File: src/rtl/mul_pkg.sv
// Shared types and constants for the shift-and-add multiplier controller
// and its datapath.
package mul_pkg;

   // Default operand and bus width shared by controller and datapath.
   localparam int MUL_W = 16;

   // Width of the ADD-cycle iteration counter used by the timeout feature.
   localparam int ITER_W = 16;

   // Controller states. IDLE is encoded as zero so that a reset state
   // decodes to all-zero outputs.
   typedef enum logic [2:0] {
      IDLE   = 3'd0,
      LOAD_A = 3'd1,
      LOAD_B = 3'd2,
      ADD    = 3'd3,
      DONE   = 3'd4
   } state_t;

endpackage : mul_pkg

File: src/rtl/mul_iter_cnt.sv
// ADD-cycle iteration counter for the multiplier timeout feature.
// Cleared when the multiplier operand is loaded and advanced once per
// productive ADD cycle.
module mul_iter_cnt #(
   parameter int CW = 16
) (
   input  logic          clk,
   input  logic          rst,
   input  logic          clr,
   input  logic          inc,
   output logic [CW-1:0] count
);

   // Clear has priority over increment; both are mutually exclusive in use.
   always_ff @(posedge clk or posedge rst) begin
      if (rst) begin
         count <= '0;
      end else if (clr) begin
         count <= '0;
      end else if (inc) begin
         count <= count + CW'(1);
      end
   end

endmodule : mul_iter_cnt

File: src/rtl/mul_controller.sv
// Multiplier controller FSM: captures operands, sequences the datapath
// through LOAD_A / LOAD_B / ADD and pulses done on completion.
// Optional feature macro: MUL_CTRL_TIMEOUT_EN -- adds an ADD-cycle counter
// that forces completion with err=1 once MAX_ITER iterations have run.
//
// Handshake: start is a level sampled only in IDLE; a request is accepted
// on the rising edge where state is IDLE, start=1 and abort=0. done is a
// single-cycle pulse, err is meaningful only while done is high. Requests
// made while busy are dropped, not queued.
module mul_controller
   import mul_pkg::*;
#(
   parameter logic [ITER_W-1:0] MAX_ITER = 16'hFFFF,
   parameter int                W        = MUL_W
) (
   input  logic         clk,
   input  logic         rst,
   input  logic         start,
   input  logic         abort,
   input  logic [W-1:0] op_a,
   input  logic [W-1:0] op_b,
   input  logic         eqz,
   output logic [W-1:0] bus_out,
   output logic         lda,
   output logic         ldb,
   output logic         ldp,
   output logic         clrp,
   output logic         decb,
   output logic         busy,
   output logic         done,
   output logic         err,
   output state_t       state_dbg
);

   state_t       state_q;
   state_t       state_d;
   logic [W-1:0] a_q;
   logic [W-1:0] b_q;
   logic         accept;
   logic         timeout;

   assign accept    = (state_q == IDLE) && start && !abort;
   assign state_dbg = state_q;

`ifdef MUL_CTRL_TIMEOUT_EN
   logic [ITER_W-1:0] iter_cnt;
   logic              err_q;

   // clrp marks the LOAD_B cycle, decb marks a productive ADD cycle.
   mul_iter_cnt #(.CW(ITER_W)) u_iter_cnt (
      .clk   (clk),
      .rst   (rst),
      .clr   (clrp),
      .inc   (decb),
      .count (iter_cnt)
   );

   // A finished multiply (eqz=1) is never reported as a timeout, even if it
   // used exactly MAX_ITER iterations.
   assign timeout = (state_q == ADD) && !abort && !eqz && (iter_cnt == MAX_ITER);

   // Remember that DONE was reached through the timeout path.
   always_ff @(posedge clk or posedge rst) begin
      if (rst) begin
         err_q <= 1'b0;
      end else begin
         err_q <= timeout;
      end
   end

   assign err = (state_q == DONE) && !abort && err_q;
`else
   // No counter: ADD only exits on eqz or abort. MAX_ITER has no effect here
   // and is referenced only so the default build carries no dangling parameter.
   assign timeout = (MAX_ITER == '0) && 1'b0;
   assign err     = 1'b0;
`endif

   // State register.
   always_ff @(posedge clk or posedge rst) begin
      if (rst) begin
         state_q <= IDLE;
      end else begin
         state_q <= state_d;
      end
   end

   // Operand capture on acceptance; later op_a/op_b changes are ignored.
   always_ff @(posedge clk or posedge rst) begin
      if (rst) begin
         a_q <= '0;
         b_q <= '0;
      end else if (accept) begin
         a_q <= op_a;
         b_q <= op_b;
      end
   end

   // Next-state logic; abort returns any active state to IDLE.
   always_comb begin
      state_d = state_q;
      if (state_q == IDLE) begin
         if (accept) state_d = LOAD_A;
      end else if (abort) begin
         state_d = IDLE;
      end else begin
         case (state_q)
            LOAD_A:  state_d = LOAD_B;
            LOAD_B:  state_d = ADD;
            ADD:     state_d = (eqz || timeout) ? DONE : ADD;
            DONE:    state_d = IDLE;
            default: state_d = IDLE;
         endcase
      end
   end

   // Output decode from state and eqz; an abort cycle drives no controls.
   always_comb begin
      bus_out = '0;
      lda     = 1'b0;
      ldb     = 1'b0;
      ldp     = 1'b0;
      clrp    = 1'b0;
      decb    = 1'b0;
      done    = 1'b0;
      busy    = (state_q != IDLE);
      if (!abort) begin
         case (state_q)
            LOAD_A: begin
               lda     = 1'b1;
               bus_out = a_q;
            end
            LOAD_B: begin
               ldb     = 1'b1;
               clrp    = 1'b1;
               bus_out = b_q;
            end
            ADD: begin
               if (!eqz && !timeout) begin
                  ldp  = 1'b1;
                  decb = 1'b1;
               end
            end
            DONE:    done = 1'b1;
            default: ;
         endcase
      end
   end

endmodule : mul_controller

File: config.mk
export PLATFORM = asap7
export DESIGN_NAME = mul_controller
export DESIGN_NICKNAME = d
export VERILOG_FILES = /design/src/rtl/mul_pkg.sv /design/src/rtl/mul_iter_cnt.sv /design/src/rtl/mul_controller.sv
export SDC_FILE = /design/constraint.sdc
export NUM_CORES = 1
export LEC_CHECK = 0
export BUFFER_PORTS_ARGS = -buffer_cell BUFx3_ASAP7_75t_R
export CAP_MARGIN = 30
export CORE_MARGIN = 1.2
export CORE_UTILIZATION = 53
export CORNER = TC
export CTS_CLUSTER_SIZE = 16
export DETAILED_ROUTE_END_ITERATION = 16
export GPL_TIMING_DRIVEN = 0
export PLACE_DENSITY_LB_ADDON = 0.15
export SLEW_MARGIN = 30
export SYNTH_ARGS = -nofsm -noshare
export SYNTH_HDL_FRONTEND = slang
export SYNTH_HIERARCHICAL = 1
export SYNTH_MINIMUM_KEEP_SIZE = 0
export SYNTH_SLANG_ARGS = --single-unit
File: constraint.sdc
# times in ps, capacitances in fF
create_clock -name clk -period 290 [get_ports clk]
set_input_delay 58 -clock clk [delete_from_list [all_inputs] [get_ports clk]]
set_output_delay 58 -clock clk [all_outputs]
set_load 0.5 [all_outputs]
==> results.py, run 1 <==
metrics = {
    "sta": {
        "finalSetupViolCount": 21,
        "grt_setup_unrepaired": "true",
        "worst_slew_pin_slew_ps": 148,
        "finalCritPeriodShare_pct": 113,
        "max-slew-margin-rel_pct": 53.6,
        "fin_crit_ps": 328,
        "setup_slack_ps": -38.4,
        "fin_skew_ps": 3.42,
        "hold_viol_final": 0,
        "slew_violations": 0,
        "clock.fmax_ghz": 3.04,
    },
    "routing": {
        "firstDrtPassIters": 2,
        "wl_m3_um": 313,
        "vias_per_cell": 6.54,
        "wl_m2_um": 226,
        "post_drt_wl_per_cell_um": 1.78,
        "drc_errors": 0,
        "drt_iter0_markers": 35,
        "ant_nets": 0,
        "routed_wl_um": 655,
        "vias": 2399,
        "wl_m4_um": 81,
    },
    "yosys": {
        "synth_cell_types": 22,
        "syn_area_per_cell_um2": 0.144,
        "synthesis.area_um2": 28.2,
        "synth_seq_cells": 35,
        "synth_compound_area_share_pct": 20.3,
        "syn_inst": 195,
        "synth-seq-area-share_pct": 47.1,
        "synth_xor_area_share_pct": 0,
        "synth-simple-area-share_pct": 17.9,
        "yosysWarnings": 32,
        "synthAdderAreaFrac_pct": 0,
        "synth_comb_area_leader": "compound AO/OA/AOI/OAI gates",
    },
    "clock_network": {
        "cts_buffers": 5,
        "ctsHoldBuffers": 0,
        "path_clk_slew_ps": 30,
        "clk_latency_ps": 50,
        "clockRootBuffer": "BUFx2",
        "htreeDepth": 2,
        "clock-sinks": 35,
        "cts_tree": "built",
        "cts.path.max_buffers": 2,
    },
    "worst_setup_path": {
        "critPathKind": "reg2out",
        "reg2reg_depth": 7,
        "worstPathMaxFanout": 5,
        "cp-start-kind": "flop",
        "r2r_slack_ps": 25,
        "cp.required_ps": 232,
        "crit_arrival_ps": 270,
        "end_kind": "output pin",
        "r2r_start": "state_dbg[1]",
        "r2r_end": "a_q[2]",
    },
    "power": {
        "cellLeakagePower_nw": 33.5,
        "p_total_mw": 0.538,
        "powerDensity_mw_per_mm2": 13700,
        "peakVddDrop_mv": 3.29,
    },
    "global_route": {
        "grt_max_degree": 36,
        "grt_pass1_wl_mm": 1.04,
        "first_global_vias": 2320,
        "grt_use_total_pct": 8.96,
        "overflow": 0,
    },
    "layout": {
        "postLayoutCoreUtil_pct": 77.2,
        "final_layout_size_suffix_gt1_share_pct": 48.3,
        "final_common_cell": "BUFx3",
        "final_cell_mix": "BUFx3, INVx1, DFFASRHQNx1, TIEHIx1, OR5x1",
        "final_nets": 351,
        "fin_area_um2": 39.2,
        "area_growth_pct": 39.4,
        "diodes": 0,
    },
    "worst_hold_path": {
        "min_path_type": "in2reg",
        "hold_end": "state_dbg[2]",
        "hp-start": "eqz",
        "hold_path_depth": 2,
    },
    "floorplan": {
        "initial_core_util_pct": 55.4,
        "die_w_um": 9.69,
        "dieArea_um2": 93.9,
        "rows": 26,
        "ios": 64,
        "coreArea_um2": 50.8,
        "die_y_um": 9.69,
    },
    "placed_design": {
        "dp_hpwl_um": 477,
        "io_buffers": 61,
        "place_congestion": 0.534,
        "dpl_cell_area_um2": 36.5,
    },
    "outcome": {
        "status": "finished with violations",
        "violations": "setup timing",
    },
    "flow_run": {
        "maxCapViolations": 0,
    },
}
[report_power, final]
part	internal, mW	leakage [nW]	total (mW)	switching (mW)
sequential	0.203	6.51	0.241	0.0377
clock	0.0386	0.784	0.0840	0.0454
combinational	0.123	26.2	0.213	0.0899
[kinds of logic after synthesis]
| group | Yosys count |
|---|---|
| buffers and inverters | 66 |
| AOI/OAI and AO/OA | 49 |
| and+or+nand+nor | 43 |
| DFF | 35 |
| other | 2 |
[metrics by stage]
step	std cells	setup TNS, ps	hold slack, ps	setup slack (ps)
final	367	-691	20.4	-38.4
after detailed placement	342	-95.5	77.6	-13.2
after CTS	366	-591	20.5	-32.8
after global placement	342	-70.4	77.2	-11.0
after global routing	367	-820	17.3	-43.7
after floorplan	229	0	61.4	19.3
[cell usage after synthesis]
library cell / number / share of area [%]
OR4x1: 1 / 0.36
INVx2: 4 / 0.83
NOR2x1: 1 / 0.31
BUFx6f: 2 / 1.0
BUFx3: 5 / 1.6
INVx1: 38 / 5.9
INVx3: 1 / 0.26
OR5x1: 33 / 14
OAI22x1: 16 / 8.3
OR3x1: 1 / 0.31
AND3x1: 1 / 0.31
DFFASRHQNx1: 35 / 47
AND4x1: 2 / 0.73
BUFx2: 15 / 3.9
AND5x2: 1 / 1.0
NAND2x2: 1 / 0.52
OA21x2: 32 / 12
OA211x2: 1 / 0.41
TIELOx1: 1 / 0.16
TIEHIx1: 1 / 0.16
OR2x2: 2 / 0.62
BUFx12f: 1 / 0.93
[state kept, by name, summed over array words and instances, names as in the netlist]
| name | cells |
|---|---|
| a_q | 16 |
| b_q | 16 |
| state_dbg | 3 |
[metal layers]
| layer | global-route usage [%] | vias to the layer above | share of wire [%] |
|---|---|---|---|
| M1 | - | 894 | - |
| M2 | 19.5 | 1292 | 35 |
| M3 | 17.9 | 178 | 48 |
| M4 | 2.95 | 35 | 12 |
| M5 | 3.35 | 0 | 5.0 |
| M6 | 0 | 0 | 0 |
| M7 | 0 | - | 0 |
[cell type report]
type                    instances  area (um^2)
clock buffers                   8        0.714
well taps                      52         1.52
fillers                       249         11.6
inverters                      43         2.01
flip-flops and latches         35         13.3
tie cells                      36         1.57
multi-input cells              92         10.7
repair buffers                 79         7.26
plain buffers                  22         2.14
[worst max-delay path by stage]
| stage | start | endpoint | slack, ps | cells past startpoint |
|---|---|---|---|---|
| after floorplan | state_dbg[2] | ldb | 19 | 6 |
| after global placement | state_dbg[2] | ldb | -11 | 7 |
| after detailed placement | state_dbg[2] | ldb | -13 | 7 |
| after CTS | state_dbg[2] | bus_out[4] | -33 | 7 |
| after global routing | state_dbg[2] | bus_out[9] | -44 | 7 |
| final | state_dbg[2] | bus_out[4] | -38 | 7 |
[critical path, cell delays in order, from the launching register on]
cell and delay (ps):
DFFASRHQNx1 69, BUFx3 27, INVx3 7, OR4x1 35
BUFx6f 23, BUFx6f 22, OAI22x1 14, BUFx3 21
[timing repair]
action | CTS | global route
setup buffers | 15 | 2
pin swaps | 2 | 1
resized for setup | 11 | 2
gates cloned | 1 | 0
setup endpoints to repair | 22 | 23
(Power assumes the default switching activity.)
==> run 2: changes to the inputs <==
- CORE_MARGIN: 1.2 -> not set
==> run 2 against run 1 <==
  * Clock skew grew 2.3 ps
  * Setup slack gained 2.0 ps
  * Via count shrank 0.42%
  * Design area grew 2.2%
  * Core utilization grew 1.7 points
  * Highest routed layer unchanged
  * The run still ends with setup timing unresolved
  * Critical endpoint is now bus_out[8]
==> results.py, run 2 (synthesis gave the netlist of run 1 again) <==
metrics = {
    "worst_setup_path": {
        "startpoint": "state_dbg[2]",
        "r2r_start": "state_dbg[1]",
        "cp.required_ps": 232,
        "critPathKind": "reg2out",
        "crit_arrival_ps": 268,
        "cp-start-kind": "flop",
        "path_buf_inv": 5,
        "cp_slowest_cell": "DFFASRHQNx1",
        "cp_cell_sequence": "BUFx6f -> INVx4 -> OR4x1 -> BUFx6f -> BUFx12f -> OAI22x1 -> BUFx3",
        "path_delay_family": "buffers and inverters",
        "end_kind": "output pin",
        "cp_slowest_stage_delay_ps": 68,
        "crit_path_frequent_cell": "BUFx6f",
        "worstPathMaxFanout": 5,
    },
    "clock_network": {
        "htreeDepth": 2,
        "clock-sinks": 35,
        "cts_buffers": 5,
        "clockRootBuffer": "BUFx2",
        "ctsHoldBuffers": 0,
        "cts_tree": "built",
        "clk_latency_ps": 53,
        "path_clk_slew_ps": 33,
        "cts.path.max_buffers": 2,
    },
    "sta": {
        "max-slew-margin-rel_pct": 50.7,
        "finalCritPeriodShare_pct": 113,
        "worst_slew_pin_slew_ps": 158,
        "slew_violations": 0,
        "fin_skew_ps": 5.72,
        "grt_setup_unrepaired": "true",
        "finalSetupViolCount": 22,
        "clock.fmax_ghz": 3.06,
        "hold_viol_final": 0,
        "tns_ps": -691,
        "fin_crit_ps": 326,
        "setup_slack_ps": -36.5,
    },
    "routing": {
        "post_drt_wl_per_cell_um": 1.76,
        "drt_iter0_markers": 29,
        "firstDrtPassIters": 3,
        "ant_nets": 0,
        "vias": 2389,
        "routed_wl_um": 654,
        "vias_per_cell": 6.44,
        "drc_errors": 0,
    },
    "floorplan": {
        "initial_core_util_pct": 55.4,
        "rows": 26,
        "coreArea_um2": 50.8,
        "ios": 64,
        "dieArea_um2": 86.3,
        "die_y_um": 9.29,
        "die_w_um": 9.29,
    },
    "placed_design": {
        "place_congestion": 0.536,
        "dp_hpwl_um": 450,
        "io_buffers": 61,
    },
    "layout": {
        "postLayoutCoreUtil_pct": 78.9,
        "diodes": 0,
        "final_nets": 355,
        "final_common_cell": "BUFx3",
        "final_cell_mix": "BUFx3, INVx1, DFFASRHQNx1, TIEHIx1, OR5x1",
        "final_layout_size_suffix_gt1_share_pct": 48.9,
        "area_growth_pct": 42.4,
    },
    "power": {
        "powerDensity_mw_per_mm2": 13700,
        "p_seq_share_pct": 44.1,
        "power.switching_mw": 0.176,
        "switching_share_pct": 32.2,
        "peakVddDrop_mv": 3.44,
        "cellLeakagePower_nw": 35.6,
        "internal_power_mw": 0.371,
        "clkPwrFrac_pct": 15.5,
        "p_comb_share_pct": 40.4,
    },
    "global_route": {
        "first_global_vias": 2193,
        "grt_max_degree": 36,
        "grt_pass1_wl_mm": 1.02,
        "grt_use_total_pct": 9.30,
        "overflow": 0,
    },
    "flow_run": {
        "maxCapViolations": 0,
    },
    "outcome": {
        "status": "finished with violations",
        "violations": "setup timing",
    },
    "worst_hold_path": {
        "hp-start": "eqz",
        "min_path_type": "in2reg",
    },
}
[run 2: changes by cell type in the layout (fill, tap and decap cells not counted)]
cell     change
BUFx12f      +3
BUFx6f       -1
INVx2        +1
INVx3        -2
BUFx4f       +1
BUFx3        +1
INVx4        +1
[run 2: power by group through the flow]
stage | Clock (mW) | Combinational, mW | Sequential, mW
detailed placement | 0 | 0.186 | 0.249
floorplan | 0 | 0.139 | 0.243
finish | 0.0849 | 0.221 | 0.242
global placement | 0 | 0.186 | 0.248
CTS | 0.0840 | 0.214 | 0.241
global route | 0.0887 | 0.230 | 0.244
[run 2: layout make-up]
class                   instances  area [um^2]
well taps                      52         1.52
flip-flops and latches         35         13.3
inverters                      43         2.01
clock buffers                   8        0.714
multi-input cells              92         10.7
fillers                       249         10.7
plain buffers                  23         2.29
repair buffers                 82         7.96
tie cells                      36         1.57
[run 2: what timing repair did]
action,4_1_cts,5_1_grt
setup buffers,17,3
resized for setup,16,4
hold endpoints to repair,0,0
pin swaps,3,3
cloned,2,0
setup endpoints to repair,22,23
[run 2: metal layers]
| metal | global-route usage (%) | wire, um | vias up |
|---|---|---|---|
| M1 | - | - | 902 |
| M7 | 0 | 0 | - |
| M3 | 18.6 | 323 | 200 |
| M4 | 3.23 | 81 | 45 |
| M5 | 3.92 | 36 | 0 |
| M2 | 19.8 | 212 | 1242 |
| M6 | 0 | 0 | 0 |
[run 2: final timing paths]
| kind | slack, ps | endpoint | cells after the start |
|---|---|---|---|
| setup / recovery | -36 | bus_out[8] | 7 |
| hold reg to reg | 76 | a_q[7] | 2 |
| hold / removal | 17 | state_dbg[2] | 2 |
| setup reg to reg | 22 | b_q[13] | 7 |
| min in group asynchronous | 31 | a_q[1] | 2 |
| max in group asynchronous | 219 | b_q[9] | 2 |
[run 2: worst reg2reg max path: stages (launching register included)]
cell and delay [ps]:
DFFASRHQNx1 71, BUFx3 25, BUFx6f 17, BUFx6f 16
BUFx3 17, AND5x2 46, BUFx3 32, OA21x2 26
[run 2: through the flow]
step                      cells  worst slack (ps)  area [um^2]  power, mW  hold slack, ps
after floorplan             229              19.3         29.6      0.382            61.4
after global placement      342             -11.3         36.5      0.433            77.0
after detailed placement    342             -13.0         36.5      0.435            77.7
after CTS                   369             -32.2         39.7      0.539            18.6
after global routing        371             -43.5         40.1      0.563            15.2
final                       371             -36.5         40.1      0.548            16.5
==> run 3: changes to the inputs <==
- PLACE_DENSITY: not set -> 0.94
- PLACE_DENSITY_LB_ADDON: 0.15 -> not set
- TNS_END_PERCENT: not set -> 5
==> run 3 against run 2 <==
  * The flow still finishes with violations (setup timing)
  * Global-route usage increased by 0.24 points
  * Design area decreased by 2.9%
  * Core utilization decreased by 2.3 points
  * Final cell count decreased by 2.2%
  * Critical path type unchanged
  * Largest cell class unchanged
  * Largest power group unchanged
==> results.py, run 3 (synthesis gave the netlist of run 1 again) <==
metrics = {
    "outcome": {
        "status": "finished with violations",
        "violations": "setup timing",
    },
    "power": {
        "powerDensity_mw_per_mm2": 13900,
        "peakVddDrop_mv": 3.00,
        "cellLeakagePower_nw": 32.8,
        "p_total_mw": 0.542,
    },
    "routing": {
        "post_drt_wl_per_cell_um": 1.77,
        "vias": 2374,
        "drt_iter0_markers": 56,
        "wl_m4_um": 99,
        "routed_wl_um": 642,
        "vias_per_cell": 6.54,
        "wl_m3_um": 306,
        "drc_errors": 0,
        "firstDrtPassIters": 3,
        "ant_nets": 0,
        "wl_m2_um": 208,
    },
    "clock_network": {
        "clk_latency_ps": 54,
        "cts_buffers": 5,
        "ctsHoldBuffers": 0,
        "htreeDepth": 2,
        "path_clk_slew_ps": 34,
        "cts_tree": "built",
        "clock-sinks": 35,
        "clockRootBuffer": "BUFx2",
        "cts.path.max_buffers": 2,
    },
    "worst_setup_path": {
        "r2r_slack_ps": 50,
        "crit_arrival_ps": 269,
        "startpoint": "state_dbg[2]",
        "end_kind": "output pin",
        "critPathKind": "reg2out",
        "r2r_end": "a_q[1]",
        "cp_slowest_stage_delay_ps": 60,
        "cp.required_ps": 232,
        "cp_slowest_cell": "DFFASRHQNx1",
        "crit_path_end": "bus_out[5]",
        "crit_path_frequent_cell": "BUFx3",
        "cp-start-kind": "flop",
        "cp_cell_sequence": "BUFx3 -> INVx3 -> OR4x1 -> BUFx6f -> BUFx12f -> OAI22x1 -> BUFx3",
        "r2r_start": "state_dbg[2]",
        "worstPathMaxFanout": 10,
        "reg2reg_depth": 6,
    },
    "sta": {
        "clock.fmax_ghz": 3.05,
        "grt_setup_unrepaired": "true",
        "finalSetupViolCount": 21,
        "slew_violations": 0,
        "max-slew-margin-rel_pct": 52.7,
        "fin_crit_ps": 327,
        "setup_slack_ps": -37.4,
        "hold_viol_final": 0,
        "fin_skew_ps": 5.22,
        "worst_slew_pin_slew_ps": 151,
        "finalCritPeriodShare_pct": 113,
    },
    "global_route": {
        "grt_use_total_pct": 9.55,
        "first_global_vias": 2244,
        "overflow": 0,
        "grt_pass1_wl_mm": 1.04,
        "grt_max_degree": 36,
    },
    "floorplan": {
        "dieArea_um2": 86.3,
        "die_y_um": 9.29,
        "die_w_um": 9.29,
        "coreArea_um2": 50.8,
        "rows": 26,
        "ios": 64,
        "initial_core_util_pct": 55.4,
    },
    "layout": {
        "multi_input_area_um2": 10.7,
        "final_nets": 347,
        "postLayoutCoreUtil_pct": 76.6,
        "nFillCells": 264,
        "final_layout_size_suffix_gt1_share_pct": 47.6,
        "final_cell_mix": "BUFx3, INVx1, DFFASRHQNx1, TIEHIx1, OR5x1",
        "diodes": 0,
        "area_growth_pct": 38.2,
        "final_common_cell": "BUFx3",
        "fin_cells": 363,
        "ff_latch_area_um2": 13.3,
    },
    "placed_design": {
        "dp_hpwl_um": 478,
        "io_buffers": 61,
        "dp.cells": 342,
        "place_congestion": 0.521,
    },
    "worst_hold_path": {
        "min_path_type": "in2reg",
        "hp-start": "eqz",
    },
    "flow_run": {
        "maxCapViolations": 0,
    },
}
==> run 3: metal layers <==
metal	share of wire (%)	vias to the layer above	global-route usage (%)
M1	-	886	-
M2	32	1283	21.4
M3	48	170	17.7
M4	15	35	4.41
M5	4.4	0	3.62
M6	0	0	0
M7	0	-	0
==> run 3: per-stage QoR <==
stage	TNS [ps]	instance area [um^2]	hold slack [ps]	setup WS (ps)
floorplan	0	29.6	61.4	19.3
global placement	-59.5	36.5	77.5	-10.8
detailed placement	-97.1	36.5	77.9	-12.7
CTS	-626	38.8	16.2	-35.0
global route	-841	38.9	11.7	-44.9
finish	-676	38.9	15.5	-37.4
==> run 3: worst min-delay path by stage <==
stage              endpoint  slack (ps)  depth (start not counted)
6_report       state_dbg[2]          15                          2
5_1_grt        state_dbg[2]          12                          2
4_1_cts        state_dbg[2]          16                          2
3_5_place_dp         a_q[1]          78                          2
3_3_place_gp         a_q[8]          77                          2
2_1_floorplan  state_dbg[2]          61                          1
==> run 3: critical path, delay by kind of cell (launching register included) <==
family | cells | cell delay [ps]
buffers and inverters | 5 | 101
AOI/OAI and AO/OA | 1 | 14
DFF | 1 | 60
and+or+nand+nor | 1 | 36
==> run 3: where the power goes <==
| part | total (mW) | internal (mW) | switching (mW) |
|---|---|---|---|
| registers | 0.243 | 0.203 | 0.0397 |
| logic | 0.205 | 0.118 | 0.0870 |
| clock network | 0.0942 | 0.0448 | 0.0494 |
| total | 0.542 | 0.366 | 0.176 |
==> run 3: layout make-up <==
| cell class | count | share of cell area, % |
|---|---|---|
| flip-flops and latches | 35 | 34.1 |
| multi-input cells | 92 | 27.6 |
| repair buffers | 74 | 17.2 |
| plain buffers | 23 | 5.88 |
| inverters | 43 | 5.17 |
| tie cells | 36 | 4.05 |
| well taps | 52 | 3.90 |
| clock buffers | 7 | 1.91 |
| clock inverters | 1 | 0.187 |
==> run 3: what timing repair did <==
| action | 4_1_cts | 5_1_grt |
|---|---|---|
| cloned | 1 | 0 |
| endpoints found under the setup margin | 22 | 21 |
| setup buffers | 11 | 1 |
| gates resized for setup | 9 | 2 |
| pin swaps | 7 | 5 |
